[src/rtl/rc4_pkg.sv]
// Shared types and constants for the RC4 key-search datapath.
package rc4_pkg;

  // Default widths for the candidate key and the 256x8 S-memory.
  localparam int KEY_W_DEF  = 22;
  localparam int ADDR_W_DEF = 8;
  localparam int DATA_W_DEF = 8;

  // Encrypted message geometry, shared with the PRGA client.
  localparam int MSG_LEN    = 32;
  localparam int MSG_ADDR_W = 5;

  // Search sequencer states.
  typedef enum logic [2:0] {
    ST_IDLE  = 3'd0,
    ST_CLR   = 3'd1,
    ST_INIT  = 3'd2,
    ST_KSA   = 3'd3,
    ST_PRGA  = 3'd4,
    ST_NEXT  = 3'd5,
    ST_FOUND = 3'd6,
    ST_FAIL  = 3'd7
  } rc4_state_e;

  // True while a candidate key is being processed.
  function automatic logic state_is_busy(input rc4_state_e s);
    return (s == ST_CLR) || (s == ST_INIT) || (s == ST_KSA) ||
           (s == ST_PRGA) || (s == ST_NEXT);
  endfunction

endpackage

[src/rtl/s_mem_mux.sv]
// S-memory write-port arbiter: grants the port to the client owning the
// current phase and forces address, data and write enable to zero otherwise.
module s_mem_mux
  import rc4_pkg::*;
#(
  parameter int ADDR_W = ADDR_W_DEF,
  parameter int DATA_W = DATA_W_DEF
) (
  input  rc4_state_e        state,
  input  logic [ADDR_W-1:0] init_addr,
  input  logic [DATA_W-1:0] init_data,
  input  logic              init_wren,
  input  logic [ADDR_W-1:0] ksa_addr,
  input  logic [DATA_W-1:0] ksa_data,
  input  logic              ksa_wren,
  output logic [ADDR_W-1:0] mem_addr,
  output logic [DATA_W-1:0] mem_data,
  output logic              mem_wren
);

  logic sel_init;
  logic sel_ksa;

  assign sel_init = (state == ST_INIT);
  assign sel_ksa  = (state == ST_KSA);

  // AND-OR select per bit: at most one select is high, none outside INIT/KSA.
  genvar gi;
  generate
    for (gi = 0; gi < ADDR_W; gi++) begin : g_addr
      assign mem_addr[gi] = (sel_init & init_addr[gi]) | (sel_ksa & ksa_addr[gi]);
    end
    for (gi = 0; gi < DATA_W; gi++) begin : g_data
      assign mem_data[gi] = (sel_init & init_data[gi]) | (sel_ksa & ksa_data[gi]);
    end
  endgenerate

  // A non-owner write enable can never reach the memory.
  assign mem_wren = (sel_init & init_wren) | (sel_ksa & ksa_wren);

endmodule

[src/rtl/rc4_key_search_ctrl.sv]
// RC4 key-search sequencer: for each candidate key runs clear -> S init ->
// KSA -> PRGA, stepping the key until plaintext is found or keys run out.
module rc4_key_search_ctrl
  import rc4_pkg::*;
#(
  parameter int              KEY_W     = KEY_W_DEF,
  parameter logic [KEY_W-1:0] KEY_START = '0,
  parameter logic [KEY_W-1:0] KEY_MAX   = '1,
  parameter int              ADDR_W    = ADDR_W_DEF,
  parameter int              DATA_W    = DATA_W_DEF
) (
  input  logic              clk,
  input  logic              reset_n,
  input  logic              go,
  output logic              client_clr,
  output logic              init_start,
  input  logic              init_done,
  input  logic [ADDR_W-1:0] init_addr,
  input  logic [DATA_W-1:0] init_data,
  input  logic              init_wren,
  output logic              ksa_start,
  input  logic              ksa_done,
  input  logic [ADDR_W-1:0] ksa_addr,
  input  logic [DATA_W-1:0] ksa_data,
  input  logic              ksa_wren,
  output logic              prga_start,
  input  logic              prga_done,
  input  logic              prga_valid,
  output logic [ADDR_W-1:0] mem_addr,
  output logic [DATA_W-1:0] mem_data,
  output logic              mem_wren,
  output logic [KEY_W-1:0]  key,
  output logic              busy,
  output logic              found,
  output logic              exhausted
);

  rc4_state_e       state_reg, state_next;
  logic [KEY_W-1:0] key_reg, key_next;
  logic             found_reg, found_next;
  logic             exhausted_reg, exhausted_next;

  // State, key counter and sticky status flags.
  always_ff @(posedge clk) begin
    if (!reset_n) begin
      state_reg     <= ST_IDLE;
      key_reg       <= KEY_START;
      found_reg     <= 1'b0;
      exhausted_reg <= 1'b0;
    end else begin
      state_reg     <= state_next;
      key_reg       <= key_next;
      found_reg     <= found_next;
      exhausted_reg <= exhausted_next;
    end
  end

  // Next-state and key/status update; every phase always passes through CLR
  // first so a done left high by the previous key cannot advance INIT.
  always_comb begin
    state_next     = state_reg;
    key_next       = key_reg;
    found_next     = found_reg;
    exhausted_next = exhausted_reg;
    case (state_reg)
      ST_IDLE, ST_FOUND, ST_FAIL: begin
        if (go) begin
          key_next       = KEY_START;
          found_next     = 1'b0;
          exhausted_next = 1'b0;
          state_next     = ST_CLR;
        end
      end
      ST_CLR:  state_next = ST_INIT;
      ST_INIT: if (init_done) state_next = ST_KSA;
      ST_KSA:  if (ksa_done)  state_next = ST_PRGA;
      ST_PRGA: begin
        if (prga_done) begin
          if (prga_valid) begin
            found_next = 1'b1;
            state_next = ST_FOUND;
          end else begin
            state_next = ST_NEXT;
          end
        end
      end
      ST_NEXT: begin
        if (key_reg == KEY_MAX) begin
          exhausted_next = 1'b1;
          state_next     = ST_FAIL;
        end else begin
          key_next   = key_reg + 1'b1;
          state_next = ST_CLR;
        end
      end
      default: state_next = ST_IDLE;
    endcase
  end

  // Moore phase strobes and status decoded from the registered state.
  assign client_clr = (state_reg == ST_CLR);
  assign init_start = (state_reg == ST_INIT);
  assign ksa_start  = (state_reg == ST_KSA);
  assign prga_start = (state_reg == ST_PRGA);
  assign busy       = state_is_busy(state_reg);
  assign found      = found_reg;
  assign exhausted  = exhausted_reg;
  assign key        = key_reg;

  s_mem_mux #(
    .ADDR_W (ADDR_W),
    .DATA_W (DATA_W)
  ) u_s_mem_mux (
    .state     (state_reg),
    .init_addr (init_addr),
    .init_data (init_data),
    .init_wren (init_wren),
    .ksa_addr  (ksa_addr),
    .ksa_data  (ksa_data),
    .ksa_wren  (ksa_wren),
    .mem_addr  (mem_addr),
    .mem_data  (mem_data),
    .mem_wren  (mem_wren)
  );

endmodule

[config.mk]
export PLATFORM = ihp-sg13g2
export DESIGN_NAME = rc4_key_search_ctrl
export DESIGN_NICKNAME = d
export VERILOG_FILES = /design/src/rtl/rc4_pkg.sv /design/src/rtl/s_mem_mux.sv /design/src/rtl/rc4_key_search_ctrl.sv
export SDC_FILE = /design/constraint.sdc
export NUM_CORES = 1
export LEC_CHECK = 0
export ABC_CLOCK_PERIOD_IN_PS = 1900
export BUFFER_PORTS_ARGS = -buffer_cell sg13g2_buf_2
export CAP_MARGIN = 20
export CELL_PAD_IN_SITES_DETAIL_PLACEMENT = 1
export CELL_PAD_IN_SITES_GLOBAL_PLACEMENT = 2
export CORE_MARGIN = 18
export CORE_UTILIZATION = 33
export DETAILED_ROUTE_END_ITERATION = 8
export PLACE_DENSITY_LB_ADDON = 0.2
export SETUP_SLACK_MARGIN = 0.2
export SLEW_MARGIN = 30
export SYNTH_ARGS = -nofsm -noshare
export SYNTH_HDL_FRONTEND = slang
export SYNTH_HIERARCHICAL = 1
export SYNTH_SLANG_ARGS = --single-unit
[constraint.sdc]
create_clock -name clk -period 1.9 [get_ports clk]
set_input_delay 0.095 -clock clk [delete_from_list [all_inputs] [get_ports clk]]
set_output_delay 0.095 -clock clk [all_outputs]
set_load 0.02 [all_outputs]
After elaboration in Yosys (flattened, before gate mapping). Cells that the tools add are included.

Bits in registers: 27. Word-level logic and storage cells: 99. Output and inout port bits: 46. Input bits: 41.

Add/subtract/negate cells: 1. Muxes and demuxes: 16. Reduce and logical (&&, ||, !) cells: 12. Equality and inequality tests: 15. Bitwise operators: 51.

Operators by type and width (number): two-way mux 22 bit (2); one-hot mux 22 bit (2 select lines) (1); AND 1 bit (34); adder 22 x 1 -> 22 bit (second input constant) (1); == test 22 bit (second input constant) (1); one-hot mux 3 bit (6 select lines) (1); bitwise OR 1 bit (17); two-way mux 3 bit (5); == test 3 bit (second input constant) (4); inequality test 2 bit (second input constant) (5); AND reduction 4 bit (2); == test 3 x 2 -> 1 bit (second input constant) (2); AND reduction 3 bit (2); logical OR 1 bit (4); two-way mux 1 bit (4); inequality test 2 x 1 -> 1 bit (second input constant) (2); one-hot mux 1 bit (2 select lines) (2); nonzero test 2 bit (2); == test 3 x 1 -> 1 bit (second input constant) (1); zero test 3 bit (1); OR reduction 3 bit (1); two-way mux 2 bit (1).

Logic depth before layout (Yosys ltp). Gate-level depths: netlist of the first run.

Depth after elaboration: 5. Gate-level depth with buffers: 8.

Cells and area by module. The synthesis of the first run kept the hierarchy.

By module, submodules not included: rc4_key_search_ctrl (cells each 222, times used 1, area each 3291.1 um^2); s_mem_mux (cells each 57, times used 1, area each 595.1 um^2).

Least setup slack after synthesis of the first run. Ideal clock, no wire load.

Path type: register to register. Start: register key_reg[1], in the netlist key[1]. End: register key_reg[1], in the netlist key[1]. Cell stages (with the launch flop): 8. Setup slack: 0.551 ns. Arrival time: 1.223 ns. Required time: 1.773 ns. Clock period less this slack: 1.349 ns. Library setup time: 0.127 ns. Cells stage by stage: dfrbpq_1 -> nand4_1 -> buf_4 -> nor4_2 -> and4_2 -> nand2_2 -> buf_8 -> a21oi_2.

Longest elaborated chain between the ends: 3.

Ends and longest elaborated chain: start: declaration (RTL line rc4_key_search_ctrl.sv:39) `logic [KEY_W-1:0] key_reg, key_next;`; start signal: assignment (RTL line rc4_key_search_ctrl.sv:52) `key_reg <= key_next;`; adder 22 x 1 -> 22 bit / == test 22 bit (equally long branches) (RTL line rc4_key_search_ctrl.sv:92, rc4_key_search_ctrl.sv:88); two-way mux 22 bit / inequality test 2 bit (equally long branches); one-hot mux 22 bit (2 select lines) / AND reduction 3 bit (equally long branches).

Parallel ways exist; a longest one is shown, timed or not. The select of a mux whose other input is x is not followed. A chain may end at the register's enable or synchronous reset.

Worst setup path after layout of the first run.
Start: register key_reg[1], in the netlist key[1]. End: register key_reg[3], in the netlist key[3].

The elaborated chain is that of the path after synthesis.

==> results of run 1 <==
==> worst max path at each step <==
stage,end,start
after floorplan,key[1]$_SDFFE_PN0P_,key[1]$_SDFFE_PN0P_
after global placement,key[18]$_SDFFE_PN0P_,key[7]$_SDFFE_PN0P_
after detailed placement,key[18]$_SDFFE_PN0P_,key[7]$_SDFFE_PN0P_
after CTS,key[18]$_SDFFE_PN0P_,key[7]$_SDFFE_PN0P_
after global routing,key[3]$_SDFFE_PN0P_,key[0]$_SDFFE_PN0P_
final,key[3]$_SDFFE_PN0P_,key[1]$_SDFFE_PN0P_
==> report_power, final <==
group          total, uW  internal, uW  switching, uW
sequential           822           801           20.8
combinational        637           257            379
clock                225          99.2            126
==> area by class of cell <==
class                           count  area (um^2)
Sequential cell                    27         1323
Inverter                           12        65.32
Clock buffer                        5        72.58
Fill cell                         877         6535
Timing Repair Buffer              113        981.6
Multi-Input combinational cell    219         2252
Clock inverter                      1        5.443
Tie cell                           27        196.0
==> routing by layer <==
layer / vias up / GRT usage (%) / part of all wire, % / routed length [um]
Metal5: - / 0 / 0 / 0
Metal2: 1025 / 16.62 / 54 / 5576
Metal3: 14 / 10.75 / 45 / 4698
Metal1: 1230 / - / - / -
Metal4: 0 / 0 / 0.70 / 72
==> synthesized netlist by cell type <==
cell type / number
buf_8: 4
inv_1: 12
nand2_2: 1
or4_1: 5
nand2b_2: 1
a221oi_1: 2
buf_2: 4
nor3_1: 5
nand3_1: 16
or2_1: 5
a22oi_1: 6
and3_1: 3
nand2b_1: 20
nor2_1: 10
and2_1: 9
nand3b_1: 2
a21o_1: 7
nand4_1: 7
dfrbpq_1: 27
mux2_1: 7
and4_1: 3
nor4_1: 3
or3_1: 2
buf_4: 3
a21oi_2: 21
o21ai_1: 14
buf_1: 9
a21oi_1: 33
nor4_2: 1
and4_2: 1
nor2b_1: 4
nand2_1: 31
tiehi: 1
==> metrics by stage <==
| stage | area (um^2) | setup slack (ns) | utilization, % |
|---|---|---|---|
| global placement | 4790 | 0.3614 | 41.90 |
| detailed placement | 4790 | 0.3014 | 41.90 |
| CTS | 4868 | 0.2753 | 42.59 |
| finish | 4895 | 0.3505 | 42.83 |
| floorplan | 4075 | 0.5506 | - |
| global route | 4895 | 0.2067 | 42.83 |
==> critical path, stage by stage (launching register included) <==
cell	delay, ns
dfrbpq_1	0.26
nand4_1	0.17
buf_1	0.17
nor4_2	0.17
and4_2	0.25
nand2_2	0.16
buf_2	0.18
a21oi_2	0.07
==> what timing repair did <==
item                                    in CTS  in global routing
hold endpoints to repair                     0                  0
setup buffers                                0                  3
gates resized for setup                      0                  1
endpoints found under the setup margin       0                  7
==> logic make-up after synthesis <==
kind of cell	count (synthesis)	synth area share (%)
AND/OR/NAND/NOR	129	31.14
AO/OA/AOI/OAI	83	23.52
buffers and inverters	32	7.844
flip-flops	27	34.04
multiplexers	7	3.268
other	1	0.1868
==> layout by cell type, fill, tap and decap left out, types with 4 or more instances in the layout <==
master / n
a22oi_1: 6
or4_1: 5
a21oi_1: 33
buf_1: 24
nand3_1: 16
dfrbpq_1: 27
and2_1: 9
nor2b_1: 4
a21oi_2: 21
o21ai_1: 14
buf_4: 5
a21o_1: 7
inv_1: 13
nor3_1: 5
nand2b_1: 20
mux2_1: 7
buf_2: 89
nand2_1: 31
nand4_1: 7
nor2_1: 10
or2_1: 5
tiehi: 27
==> flow_metrics.tcl, run 1 <==
set metrics [dict create \
    cts_made_buffers 5 \
    maxCapViolCount 0 \
    ys.warnings.count 4 \
    synth_top_area_share_pct 34.04 \
    dieArea_um2 20890 \
    routed_wl_mm 10.35 \
    ios 87 \
    relSlewSlack_pct 87.17 \
    worstRegToRegCells 7 \
    status "complete, no violations" \
    rr_startpoint "key[1]$_SDFFE_PN0P_" \
    coreArea_um2 11430 \
    yosysSeqAreaShare_pct 34.04 \
    whs_ns 0.1152 \
    synth.avg_cell_area_um2 13.93 \
    path_class "reg -> reg" \
    track_usage_pct 6.662 \
    fin_cells 404 \
    die_h_um 144.5 \
    drt_iter0_drc 115 \
    htreeDepth 2 \
    critPathMaxFanout 8 \
    power.total_uw 1684 \
    cts.sinks 27 \
    synth_top_area_cell "dfrbpq_1" \
    cp-start-kind "register" \
    rsz0062_at_grt "no" \
    syn_area_um2 3886 \
    wl_per_cell_um 25.61 \
    place_hpwl_mm 8.513 \
    syn_inst 279 \
    grt-ovfl-total 0 \
    fin_worst_skew_ns 0.006182 \
    place_congestion 0.5483 \
    setup.worst_path.end_class "register" \
    dp_cells 395 \
    synthTopCellsByArea "dfrbpq_1 (34%), a21oi_2 (7.8%), a21oi_1 (7.7%), nand2_1 (5.8%), nand2b_1 (4.7%)" \
    largest_reg_flops 22 \
    required_ns 1.97 \
    drt_first_pass_iters 4 \
    clock.fmax_mhz 645.4 \
    synthDistinctLibCells 33 \
    finalSetupTns_ns 0 \
    leakage_uw 0.3879 \
    grt_max_degree 9 \
    via_per_inst 5.616 \
    antenna_found_initial 0 \
    setup_violations 0 \
    min_to "state_reg[0]$_SDFFE_PN0P_" \
    cts_tree "done" \
    slew_viol_final 0 \
    initial_core_util_pct 34.00 \
    via_count 2269 \
    n_antenna_cell 0 \
    hp-class "in -> reg" \
    rows 28 \
    drcViolationCount 0 \
    insertion_delay_ns 0.20 \
    finalCritPeriodShare_pct 81.55 \
    drtAntennaViolNets 0 \
    grt_pass1_vias 2446 \
    timing.rr.end "key[3]$_SDFFE_PN0P_" \
    hold_depth 3 \
    power_density_nw_per_um2 344.0 \
    hold_start "reset_n" \
    hold_viol_final 0 \
    fin_nets 446 \
    worstPathArrival_ns 1.62 \
    drive_gt1_share_pct 29.46 \
    tightest_slew_ns 0.3216 \
    synth-seq-cells 27 \
    root_buffer "buf_4" \
    drv_fanout 0 \
    grt_pass1_wl_mm 16.20 \
    well_tap_count 0 \
    die_w_um 144.5 \
    r2r_setup_slack_ns 0.35 \
    clockBufferDepth 2 \
    ir_drop_uv 4056 \
    port_buffers 86 \
    syn2layout_area_growth_pct 25.96 \
    cts.clk_slew.worst_paths_ns 0.05 \
    period_needed_ns 1.549 \
    hold_buffers 0 \
]
(Power assumes the default switching activity.)
==> run 2, diff against run 1 <==
--- a/config.mk
+++ b/config.mk
@@ -5,13 +5,13 @@
 export SDC_FILE = /design/constraint.sdc
 export NUM_CORES = 1
 export LEC_CHECK = 0
-export ABC_CLOCK_PERIOD_IN_PS = 1900
+export ABC_CLOCK_PERIOD_IN_PS = 1300
 export BUFFER_PORTS_ARGS = -buffer_cell sg13g2_buf_2
 export CAP_MARGIN = 20
 export CELL_PAD_IN_SITES_DETAIL_PLACEMENT = 1
 export CELL_PAD_IN_SITES_GLOBAL_PLACEMENT = 2
 export CORE_MARGIN = 18
-export CORE_UTILIZATION = 33
+export CORE_UTILIZATION = 28
 export DETAILED_ROUTE_END_ITERATION = 8
 export PLACE_DENSITY_LB_ADDON = 0.2
 export SETUP_SLACK_MARGIN = 0.2
==> constraint.sdc (replaced) <==
create_clock -name clk -period 1.3 [get_ports clk]
set_input_delay 0.065 -clock clk [delete_from_list [all_inputs] [get_ports clk]]
set_output_delay 0.065 -clock clk [all_outputs]
set_load 0.02 [all_outputs]
==> run 2 against run 1 <==
Against the previous run:
- critical path depth stayed put
- routed wire length is 16% higher
- via count is 12% higher
- sequential share of layout area is 5.3 points lower
- clock power is 60% higher
- global-route usage is 0.11 points higher
- worst hold slack worse by 0.023 ns
- final area is 27% higher
- sequential power is 46% higher
- largest cell class unchanged
- largest power group is now combinational logic
==> flow_metrics.tcl, run 2 (synthesized netlist as in run 1, its figures left out) <==
set metrics [dict create \
    status "complete, no violations" \
    cts.sinks 27 \
    fin_nets 505 \
    path_class "reg -> reg" \
    antenna_found_initial 0 \
    cts_made_buffers 5 \
    cts.clk_slew.worst_paths_ns 0.06 \
    dieArea_um2 23660 \
    dp_cells 429 \
    hold_viol_final 0 \
    cts_tree "done" \
    coreArea_um2 13280 \
    maxCapViolCount 0 \
    power_density_nw_per_um2 531.7 \
    critPathMaxFanout 6 \
    pwr-share-comb_pct 52.5 \
    track_usage_pct 6.770 \
    via_count 2531 \
    drive_gt1_share_pct 40.65 \
    grt_pass1_vias 2652 \
    finalSetupTns_ns 0 \
    finalCritPeriodShare_pct 96.91 \
    grt-ovfl-total 0 \
    clock.fmax_mhz 793.8 \
    htreeDepth 2 \
    port_buffers 86 \
    setup.worst_path.end_class "register" \
    ios 87 \
    place_congestion 0.5440 \
    syn2layout_area_growth_pct 59.71 \
    largest_reg_flops 22 \
    required_ns 1.36 \
    drcViolationCount 0 \
    fin_cells 465 \
    cp-start-kind "register" \
    clockBufferDepth 2 \
    leakage_uw 0.4447 \
    insertion_delay_ns 0.21 \
    placed_area_um2 5106 \
    fin_area_um2 6207 \
    tightest_slew_ns 0.1763 \
    hold_buffers 0 \
    p_seq_share_pct 36.5 \
    routed_wl_mm 12.04 \
    relSlewSlack_pct 92.97 \
    place_hpwl_mm 9.354 \
    rsz0062_at_grt "yes" \
    well_tap_count 0 \
    wl_per_cell_um 25.90 \
    root_buffer "buf_4" \
    rows 30 \
    place_ws_ns -0.03069 \
    via_per_inst 5.443 \
    ir_drop_uv 12580 \
    worstPathArrival_ns 1.32 \
    layout_commonest_cell "buf_2" \
    p_sw_uw 967.9 \
    initial_core_util_pct 29.26 \
    clkPwrFrac_pct 11.0 \
    grt_pass1_wl_mm 18.37 \
    fin_worst_skew_ns 0.008398 \
    die_w_um 153.8 \
    setup_violations 0 \
    n_antenna_cell 0 \
    layout_common_cells "buf_2 (88), buf_1 (50), a21oi_2 (31)" \
    drt_first_pass_iters 4 \
    hp-class "in -> reg" \
    drv_fanout 0 \
    power.total_uw 3300 \
    die_h_um 153.8 \
    period_needed_ns 1.260 \
    drt_iter0_drc 115 \
    slew_viol_final 0 \
    grt_max_degree 9 \
    p_int_uw 2332 \
    drtAntennaViolNets 0 \
    switching_share_pct 29.33 \
    worst_slack_ns 0.04020 \
]
## run 2: cell types whose count changed in the layout (fill, tap and decap cells not counted), moves of 2 or more
cell	previous run	this run
buf_8	0	28
buf_1	24	50
dfrbpq_1	27	13
dfrbpq_2	0	14
a21oi_1	33	23
a21oi_2	21	31
buf_16	0	7
nand2_1	31	28
nand2_2	1	4
nor3_1	5	3
nor3_2	0	2
nor4_1	3	1
nor4_2	1	3
## run 2: layout make-up
type / count / area, um^2
fill: 968 / 7074
multi-input combinational: 219 / 2364
timing repair buffer: 172 / 2139
sequential: 27 / 1348
tie: 27 / 196.0
clock buffer: 7 / 87.09
inverter: 12 / 67.13
clock inverter: 1 / 5.443
## run 2: path summary, 6_finish.rpt
kind	start	end	slack [ns]	cells after the start
hold / removal	reset_n	key[19]$_SDFFE_PN0P_	0.09	3
setup / recovery	key[0]$_SDFFE_PN0P_	key[18]$_SDFFE_PN0P_	0.04	7
setup reg to reg	key[0]$_SDFFE_PN0P_	key[18]$_SDFFE_PN0P_	0.04	7
hold reg to reg	exhausted$_SDFFE_PN0P_	exhausted$_SDFFE_PN0P_	0.35	2
## run 2: per-stage QoR
stage | hold WS [ns] | utilization (%)
floorplan | 0.2289 | -
global placement | 0.2967 | 38.44
detailed placement | 0.3034 | 38.44
CTS | 0.08208 | 43.66
global route | 0.08738 | 46.74
finish | 0.09219 | 46.74
## run 2: worst max-delay path, cell delays in order, from the launching register on
cell and delay, ns:
dfrbpq_2 0.20, nand4_1 0.10, buf_2 0.12, or4_1 0.22, o21ai_1 0.14, buf_2 0.15
nand2_2 0.07, a221oi_1 0.13
## run 2: layer usage
layer | global-route usage (%) | wire length [um] | vias to the layer above
Metal4 | 0 | 138 | 0
Metal1 | - | - | 1355
Metal3 | 10.72 | 5337 | 23
Metal2 | 17.12 | 6566 | 1153
Metal5 | 0 | 0 | -
## run 2: power by group through the flow
stage | sequential (uW) | clock, uW | combinational [uW]
global placement | 1220 | 0 | 974
finish | 1200 | 361 | 1730
detailed placement | 1220 | 0 | 989
CTS | 1200 | 379 | 1460
global route | 1210 | 412 | 1850
floorplan | 1220 | 0 | 705
## run 2: repair_timing
action | 4_1_cts | 5_1_grt
endpoints found under the setup margin | 43 | 47
setup buffers | 19 | 9
pin swaps | 14 | 13
gates resized for setup | 60 | 36
hold endpoints to repair | 0 | 0
